**config.mk**
```make
export PLATFORM = ihp-sg13g2
export DESIGN_NAME = f1_ls_fwd_flat
export DESIGN_NICKNAME = d
export VERILOG_FILES = /design/src/rtl/f1_ls_fwd_if.sv /design/src/rtl/f1_ls_fwd.sv /design/src/flat_wrapper.sv
export SDC_FILE = /design/constraint.sdc
export NUM_CORES = 2
export LEC_CHECK = 0
export ABC_AREA = 1
export BUFFER_PORTS_ARGS = -buffer_cell sg13g2_buf_2
export CAP_MARGIN = 10
export CELL_PAD_IN_SITES_DETAIL_PLACEMENT = 0
export CELL_PAD_IN_SITES_GLOBAL_PLACEMENT = 2
export CORE_ASPECT_RATIO = 0.75
export CORE_MARGIN = 24
export CORE_UTILIZATION = 32
export CTS_CLUSTER_SIZE = 6
export DETAILED_ROUTE_END_ITERATION = 10
export PLACE_DENSITY = 0.78
export SYNTH_ARGS = -nofsm -noshare
export SYNTH_HDL_FRONTEND = slang
export SYNTH_SLANG_ARGS = --single-unit
```
**constraint.sdc**
```tcl
create_clock -name clk -period 9.3 [get_ports clk]
set_clock_uncertainty 0.15 [all_clocks]
set_input_delay 1.86 -clock clk [delete_from_list [all_inputs] [get_ports clk]]
set_output_delay 1.86 -clock clk [all_outputs]
set_load 0.02 [all_outputs]
```
**src/rtl/f1_ls_fwd_if.sv**
```systemverilog
// f1_ls_fwd_if: strobe/data bundle of the forward LS block.
// F1_LS_L_ONLY_EN adds the l_only_s mode input.
interface f1_ls_fwd_if;
    logic             valid_s;
    logic [15:0][7:0] din;
    logic             busy_s;
    logic             pre_ready_s;
    logic             ready_s;
    logic [15:0][7:0] dout;
`ifdef F1_LS_L_ONLY_EN
    logic             l_only_s;
`endif

    modport master (
        output valid_s, din,
`ifdef F1_LS_L_ONLY_EN
        output l_only_s,
`endif
        input  busy_s, pre_ready_s, ready_s, dout
    );

    modport slave (
        input  valid_s, din,
`ifdef F1_LS_L_ONLY_EN
        input  l_only_s,
`endif
        output busy_s, pre_ready_s, ready_s, dout
    );
endinterface

```
**src/rtl/f1_ls_fwd.sv**
```systemverilog
// f1_ls_fwd: Kuznyechik forward LS (pi substitution, then 16 serial R steps over GF(2^8) mod 0x1C3).
// F1_LS_L_ONLY_EN adds l_only_s, which bypasses the substitution so dout = L(din).
module f1_ls_fwd (
    input logic        clk,
    input logic        reset,
    f1_ls_fwd_if.slave bus
);
    typedef enum logic [1:0] {IDLE, SUB, ROUND} state_t;

    localparam logic [7:0] PI [256] = '{
        8'd252, 8'd238, 8'd221, 8'd17,  8'd207, 8'd110, 8'd49,  8'd22,  8'd251, 8'd196, 8'd250, 8'd218, 8'd35,  8'd197, 8'd4,   8'd77,
        8'd233, 8'd119, 8'd240, 8'd219, 8'd147, 8'd46,  8'd153, 8'd186, 8'd23,  8'd54,  8'd241, 8'd187, 8'd20,  8'd205, 8'd95,  8'd193,
        8'd249, 8'd24,  8'd101, 8'd90,  8'd226, 8'd92,  8'd239, 8'd33,  8'd129, 8'd28,  8'd60,  8'd66,  8'd139, 8'd1,   8'd142, 8'd79,
        8'd5,   8'd132, 8'd2,   8'd174, 8'd227, 8'd106, 8'd143, 8'd160, 8'd6,   8'd11,  8'd237, 8'd152, 8'd127, 8'd212, 8'd211, 8'd31,
        8'd235, 8'd52,  8'd44,  8'd81,  8'd234, 8'd200, 8'd72,  8'd171, 8'd242, 8'd42,  8'd104, 8'd162, 8'd253, 8'd58,  8'd206, 8'd204,
        8'd181, 8'd112, 8'd14,  8'd86,  8'd8,   8'd12,  8'd118, 8'd18,  8'd191, 8'd114, 8'd19,  8'd71,  8'd156, 8'd183, 8'd93,  8'd135,
        8'd21,  8'd161, 8'd150, 8'd41,  8'd16,  8'd123, 8'd154, 8'd199, 8'd243, 8'd145, 8'd120, 8'd111, 8'd157, 8'd158, 8'd178, 8'd177,
        8'd50,  8'd117, 8'd25,  8'd61,  8'd255, 8'd53,  8'd138, 8'd126, 8'd109, 8'd84,  8'd198, 8'd128, 8'd195, 8'd189, 8'd13,  8'd87,
        8'd223, 8'd245, 8'd36,  8'd169, 8'd62,  8'd168, 8'd67,  8'd201, 8'd215, 8'd121, 8'd214, 8'd246, 8'd124, 8'd34,  8'd185, 8'd3,
        8'd224, 8'd15,  8'd236, 8'd222, 8'd122, 8'd148, 8'd176, 8'd188, 8'd220, 8'd232, 8'd40,  8'd80,  8'd78,  8'd51,  8'd10,  8'd74,
        8'd167, 8'd151, 8'd96,  8'd115, 8'd30,  8'd0,   8'd98,  8'd68,  8'd26,  8'd184, 8'd56,  8'd130, 8'd100, 8'd159, 8'd38,  8'd65,
        8'd173, 8'd69,  8'd70,  8'd146, 8'd39,  8'd94,  8'd85,  8'd47,  8'd140, 8'd163, 8'd165, 8'd125, 8'd105, 8'd213, 8'd149, 8'd59,
        8'd7,   8'd88,  8'd179, 8'd64,  8'd134, 8'd172, 8'd29,  8'd247, 8'd48,  8'd55,  8'd107, 8'd228, 8'd136, 8'd217, 8'd231, 8'd137,
        8'd225, 8'd27,  8'd131, 8'd73,  8'd76,  8'd63,  8'd248, 8'd254, 8'd141, 8'd83,  8'd170, 8'd144, 8'd202, 8'd216, 8'd133, 8'd97,
        8'd32,  8'd113, 8'd103, 8'd164, 8'd45,  8'd43,  8'd9,   8'd91,  8'd203, 8'd155, 8'd37,  8'd208, 8'd190, 8'd229, 8'd108, 8'd82,
        8'd89,  8'd166, 8'd116, 8'd210, 8'd230, 8'd244, 8'd180, 8'd192, 8'd209, 8'd102, 8'd175, 8'd194, 8'd57,  8'd75,  8'd99,  8'd182
    };

    // indexed by byte position: LC[i] multiplies a(i)
    localparam logic [7:0] LC [16] = '{
        8'd1, 8'd148, 8'd32, 8'd133, 8'd16, 8'd194, 8'd192, 8'd1,
        8'd251, 8'd1, 8'd192, 8'd194, 8'd16, 8'd133, 8'd32, 8'd148
    };

    function automatic logic [7:0] gf_mul(input logic [7:0] a, input logic [7:0] b);
        logic [7:0] p;
        logic [7:0] x;
        p = 8'h00;
        x = a;
        for (int i = 0; i < 8; i++) begin
            p = b[i] ? p ^ x : p;
            x = {x[6:0], 1'b0} ^ (x[7] ? 8'hc3 : 8'h00);
        end
        return p;
    endfunction

    state_t           state;
    logic [3:0]       rcnt;
    logic [15:0][7:0] din_r;
    logic [15:0][7:0] work_r;
    logic [15:0][7:0] dout_r;
    logic [15:0][7:0] sub_w;
    logic [15:0][7:0] r_w;
    logic [7:0]       l_w;
    logic             busy_r;
    logic             pre_r;
    logic             rdy_r;
`ifdef F1_LS_L_ONLY_EN
    logic             l_only_r;
`endif

    always_comb begin
        l_w = 8'h00;
        for (int i = 0; i < 16; i++) begin
            l_w = l_w ^ gf_mul(work_r[i], LC[i]);
`ifdef F1_LS_L_ONLY_EN
            sub_w[i] = l_only_r ? din_r[i] : PI[din_r[i]];
`else
            sub_w[i] = PI[din_r[i]];
`endif
        end
        r_w = {l_w, work_r[15:1]};
    end

    always_ff @(posedge clk or posedge reset) begin
        if (reset) begin
            state  <= IDLE;
            rcnt   <= 4'd0;
            din_r  <= '0;
            work_r <= '0;
            dout_r <= '0;
            busy_r <= 1'b0;
            pre_r  <= 1'b0;
            rdy_r  <= 1'b0;
`ifdef F1_LS_L_ONLY_EN
            l_only_r <= 1'b0;
`endif
        end else begin
            pre_r <= 1'b0;
            rdy_r <= 1'b0;
            case (state)
                IDLE: if (bus.valid_s) begin
                    din_r  <= bus.din;
`ifdef F1_LS_L_ONLY_EN
                    l_only_r <= bus.l_only_s;
`endif
                    busy_r <= 1'b1;
                    state  <= SUB;
                end
                SUB: begin
                    work_r <= sub_w;
                    rcnt   <= 4'd0;
                    state  <= ROUND;
                end
                ROUND: begin
                    rcnt  <= rcnt + 4'd1;
                    pre_r <= rcnt == 4'd14;
                    if (rcnt == 4'd15) begin
                        dout_r <= r_w;
                        rdy_r  <= 1'b1;
                        busy_r <= 1'b0;
                        state  <= IDLE;
                    end else begin
                        work_r <= r_w;
                    end
                end
                default: state <= IDLE;
            endcase
        end
    end

    assign bus.busy_s      = busy_r;
    assign bus.pre_ready_s = pre_r;
    assign bus.ready_s     = rdy_r;
    assign bus.dout        = dout_r;
endmodule

```
**src/flat_wrapper.sv**
```systemverilog
// flat-port wrapper written by rule: the top's interface ports become plain ports
module f1_ls_fwd_flat 
  (clk, reset, bus_valid_s, bus_din, bus_busy_s, bus_pre_ready_s, bus_ready_s, bus_dout);
  f1_ls_fwd_if bus_i ();
  input logic clk;
  input logic reset;
  input wire logic [$bits(bus_i.valid_s)-1:0] bus_valid_s;
  input wire logic [$bits(bus_i.din)-1:0] bus_din;
  output wire logic [$bits(bus_i.busy_s)-1:0] bus_busy_s;
  output wire logic [$bits(bus_i.pre_ready_s)-1:0] bus_pre_ready_s;
  output wire logic [$bits(bus_i.ready_s)-1:0] bus_ready_s;
  output wire logic [$bits(bus_i.dout)-1:0] bus_dout;
  assign bus_i.valid_s = bus_valid_s;
  assign bus_i.din = bus_din;
  assign bus_busy_s = bus_i.busy_s;
  assign bus_pre_ready_s = bus_i.pre_ready_s;
  assign bus_ready_s = bus_i.ready_s;
  assign bus_dout = bus_i.dout;
  f1_ls_fwd u_core (.clk(clk), .reset(reset), .bus(bus_i));
endmodule
```
After elaboration in Yosys (flattened, before gate mapping)

Memory sizes are Yosys's and may differ from the RTL's.
Cells that the tools add are included.

Register bits: 393
Input port bits: 131
Bits in read-only memories: 32768
Memories kept: 16

Memories:

| memory           | words | width | rd ports | clocked after Yosys merged registers in | wr ports | line            | text |
|---|---|---|---|---|---|---|---|
| (no name shown)  | 256   | 8     | 1        | 0                                       | 0        | f1_ls_fwd.sv:69 | `sub_w[i] = PI[din_r[i]];` |
| (no name shown)  | 256   | 8     | 1        | 0                                       | 0        | f1_ls_fwd.sv:69 |  |
| (no name shown)  | 256   | 8     | 1        | 0                                       | 0        | f1_ls_fwd.sv:69 |  |
| (no name shown)  | 256   | 8     | 1        | 0                                       | 0        | f1_ls_fwd.sv:69 |  |
| (no name shown)  | 256   | 8     | 1        | 0                                       | 0        | f1_ls_fwd.sv:69 |  |
| (no name shown)  | 256   | 8     | 1        | 0                                       | 0        | f1_ls_fwd.sv:69 |  |
| 10 more memories | --    | --    | --       | --                                      | --       | --              |  |

Reduce and logical (&&, ||, !) cells: 8
Mux-type cells: 125
Bitwise operators: 132
Magnitude comparators: 16
Eq/ne operators: 7
Add/sub/neg operators: 1

Operators with widths:

| operator                                                                | count |
|---|---|
| 8-bit bitwise XOR                                                       | 116 |
| 8-bit two-way mux                                                       | 113 |
| 128-bit one-hot mux with 2 select lines                                 | 1 |
| 9-bit greater-or-equal comparator, second input constant                | 16 |
| 8-bit NOT with 9-bit output                                             | 16 |
| 128-bit two-way mux                                                     | 1 |
| 4-bit equality test, second input constant                              | 2 |
| 4-bit one-hot mux with 2 select lines                                   | 1 |
| 2-bit AND reduction                                                     | 4 |
| 2-bit one-hot mux with 3 select lines                                   | 1 |
| 1-bit two-way mux                                                       | 5 |
| 4-bit by 1-bit adder with 4-bit output, second input constant           | 1 |
| 2-bit two-way mux                                                       | 2 |
| 2-bit inequality test, second input constant                            | 2 |
| 2-bit nonzero test                                                      | 2 |
| 3-bit AND reduction                                                     | 1 |
| 2-bit by 1-bit equality test with 1-bit output, second input constant   | 1 |
| 2-bit equality test, second input constant                              | 1 |
| 2-bit logical NOT                                                       | 1 |
| 2-bit by 1-bit inequality test with 1-bit output, second input constant | 1 |
| 1-bit one-hot mux with 2 select lines                                   | 1 |

Longest topological paths before layout

Word-level depth: 32
Gate-level depth with buffers: 21
Mapped depth without buffers: 20

Least setup slack after synthesis

Ideal clock, no wire load.

Path kind: input-to-reg
Start: input port bus_valid_s
End: register u_core.din_r[23] in the netlist's numbering
Slack: 6.657 ns
Stages on the path: 5
Buffers on the path: 3
Arrival time: 2.364 ns
Path through: nand3_1 buf_1 buf_1 buf_1 a21oi_1

Word-level cells in the longest chain between the ends: 1

Ends and longest elaborated chain:

| item                          | line              | text |
|---|---|---|
| from (decl)                   | flat_wrapper.sv:7 | `input wire logic [$bits(bus_i.valid_s)-1:0] bus_valid_s;` |
| 2-bit AND reduction (no line) | --                |  |
| to (signal assigned)          | f1_ls_fwd.sv:93   | `din_r <= bus.din;` |
| to (decl)                     | f1_ls_fwd.sv:49   | `logic [15:0][7:0] din_r;` |

No other way between the ends.
A chain may end at the register's enable or synchronous reset.

==> out/qor.txt <==
status -> finished with violations
failing checks -> max-fanout violations
Yosys top cell by area -> dfrbpq_1
fillcell total -> 22.5k
clock-pin slew on the worst setup and hold paths -> 20 ps
f_max -> 247 MHz
Slew Limit Fails -> 0
storage element area -> 19,300 um^2
antenna cell count -> 0
critical setup path kind -> in -> async
most numerous cell in the Yosys netlist -> nor2_1
CTS tree -> built
Initial Utilization -> 0.322
Clock Tree Root -> buf_16
Placer Congestion -> 0.665
fin cells -> 10.5k
Post-Syn Instances -> 10.3k
largest net degree at the start of global routing -> 17
routed vias -> 79.5k
Total GRT Usage -> 0.133
post-synthesis sequential area ratio -> 0.184
final setup margin -> 5240 ps
Final period util -> 0.436
CTS buffer count -> 83
drt initial violations -> 8,999
clock sink count -> 393
Die X -> 707 um
Routed Antenna Nets -> 0
IO Pins -> 262
Final min period -> 4060 ps
worst hold path type -> reg -> reg
crit-path most repeated cell -> buf_1
max-fanout violation count -> 1
Synth Net Count -> 10.4k
Netlist cell types -> 33
top cell type's share of synthesized area -> 0.184
CTS resizes -> 0
crit-path leading delay family -> buffers and inverters
Final Setup Violations -> 0
most frequent cells after synthesis -> nor2_1, nand2_1, o21ai_1
RSZ-0062 raised after global routing -> false
Seq cells post-synth -> 393
well-tap cell count -> 0
Final #Nets -> 10.7k
vias in the first global route -> 76.7k
DP HPWL -> 344 mm
Worst EP arrival -> 4070 ps
Critical-path top delay cell -> buf_1
Initial DRT Pass Iterations -> 6
Worst slew margin -> 0.772
first-pass GRT wire length -> 594 mm
final core utilization -> 0.336
clk buf depth -> 3
Syn Area/Cell -> 10.1 um^2
synth-to-layout area growth -> 4.27%
Max Cap Viol -> 0
setup tns final -> 0 ps
share of cells above drive strength 1 -> 0.0452
dpl ws -> 4790 ps
largest cells by area after synthesis -> dfrbpq_1, o21ai_1, a21oi_1, nor2_1, nand2_1
drt drc -> 0
Via density -> 7.54
crit-path cells -> buf_2 -> inv_1 -> buf_1 -> buf_1 -> buf_1 -> buf_1 -> buf_1 -> buf_1 -> buf_1 -> buf_1
initial antenna violation count -> 0
Hold Buf Count CTS -> 0
Die H -> 543 um
max incr delay on CP -> 310 ps
total die area -> 384,000 um^2
Placed Instances -> 10.4k
Worst-Skew Late Latency -> 370 ps
Startpoint Class -> primary input
footprint of the multi-input gates -> 70,300 um^2
H-tree Lvls -> 4
Least-Margin Pin Slew -> 571 ps
Post-CTS Setup Bufs -> 0
crit end category -> async pin
grt ovf -> 0
Hold Violations, Final -> 0
WL per Instance -> 39.4 um
Worst Path Required -> 9320 ps
Yosys Warn Count -> 1
crit path max fanout -> 8
Post-synth top flop -> dfrbpq_1
row count -> 130
worst path buffer plus inverter count -> 10
core area -> 324,000 um^2
Syn Std Cell Area -> 104,000 um^2
final wirelength -> 415 mm
I/O Buffers -> 261
[kinds of logic (layout without fill, tap and decap cells)]
group / Yosys count / count (layout) / share of synthesized area
AND/OR/NAND/NOR: 4372 / 4372 / 0.336
AO/OA/AOI/OAI: 3128 / 3128 / 0.291
buffers and inverters: 2060 / 2309 / 0.142
flip-flops: 393 / 393 / 0.184
XOR/XNOR: 325 / 325 / 0.0452
multiplexers: 12 / 12 / 0.00209
[path summary, 6_finish.rpt]
path	cells after the start	slack, ps	to	start
min reg2reg	2	140	u_core.bus.dout[93]	u_core.bus.dout[93]
min	2	140	u_core.bus.dout[93]	u_core.bus.dout[93]
max	10	5240	u_core.bus.dout[80]	reset
max in group clk	12	5480	u_core.din_r[91]	bus_valid_s
min in group asynchronous	2	1680	u_core.din_r[18]	reset
max reg2reg	12	6070	u_core.r_w[36]	u_core.state[1]
[worst register-to-register path, stage delays in order (launching register included)]
cell and delay, ps:
dfrbpq_1 180, inv_1 40, nor2_1 360, inv_1 400, nor2_1 360, nor2_1 150, inv_1 200, buf_1 310
buf_1 220, buf_1 200, buf_1 210, buf_1 210, o21ai_1 80
[registers in the layout, indices dropped and copies added, names as in the netlist]
name                    cells
u_core.state                2
u_core.bus.pre_ready_s      1
u_core.rcnt                 4
u_core.bus.ready_s          1
u_core.work_r               8
u_core.r_w                120
u_core.bus.busy_s           1
u_core.din_r              128
u_core.bus.dout           128
[area by class of cell]
cell class	count	area share
Sequential cell	393	0.177
Multi-Input combinational cell	7837	0.646
Inverter	1016	0.0522
Clock buffer	98	0.0406
Timing Repair Buffer	1195	0.0840
[cells in the final DEF (no fill, tap or decap), drive strengths merged]
master	count
or3	1
nand2b	85
a221oi	230
dfrbpq	393
and3	24
nand4	40
buf	1293
xnor2	292
a21o	82
nand3	806
nor2b	35
xor2	33
nor4	24
inv	1016
a22oi	222
and2	36
or2	1
o21ai	1319
nor3	295
mux2	12
nor2	1497
nand3b	93
nand2	1435
a21oi	1275
[metal layers]
layer	up-vias	track usage	routed length, um
Metal1	35131	-	-
Metal2	36657	0.271	156000
Metal3	6625	0.241	200000
Metal4	1050	0.0117	43600
Metal5	-	0.0115	15700
[through the flow]
step | area, um^2 | hold WS [ps]
after floorplan | 104000 | 126
after global placement | 104000 | 131
after detailed placement | 104000 | 133
after CTS | 109000 | 140
after global routing | 109000 | 161
final | 109000 | 136
Power is left out: the tool's default activity adds up to more than one toggle a clock period on the data nets, which glitch-free logic cannot reach.
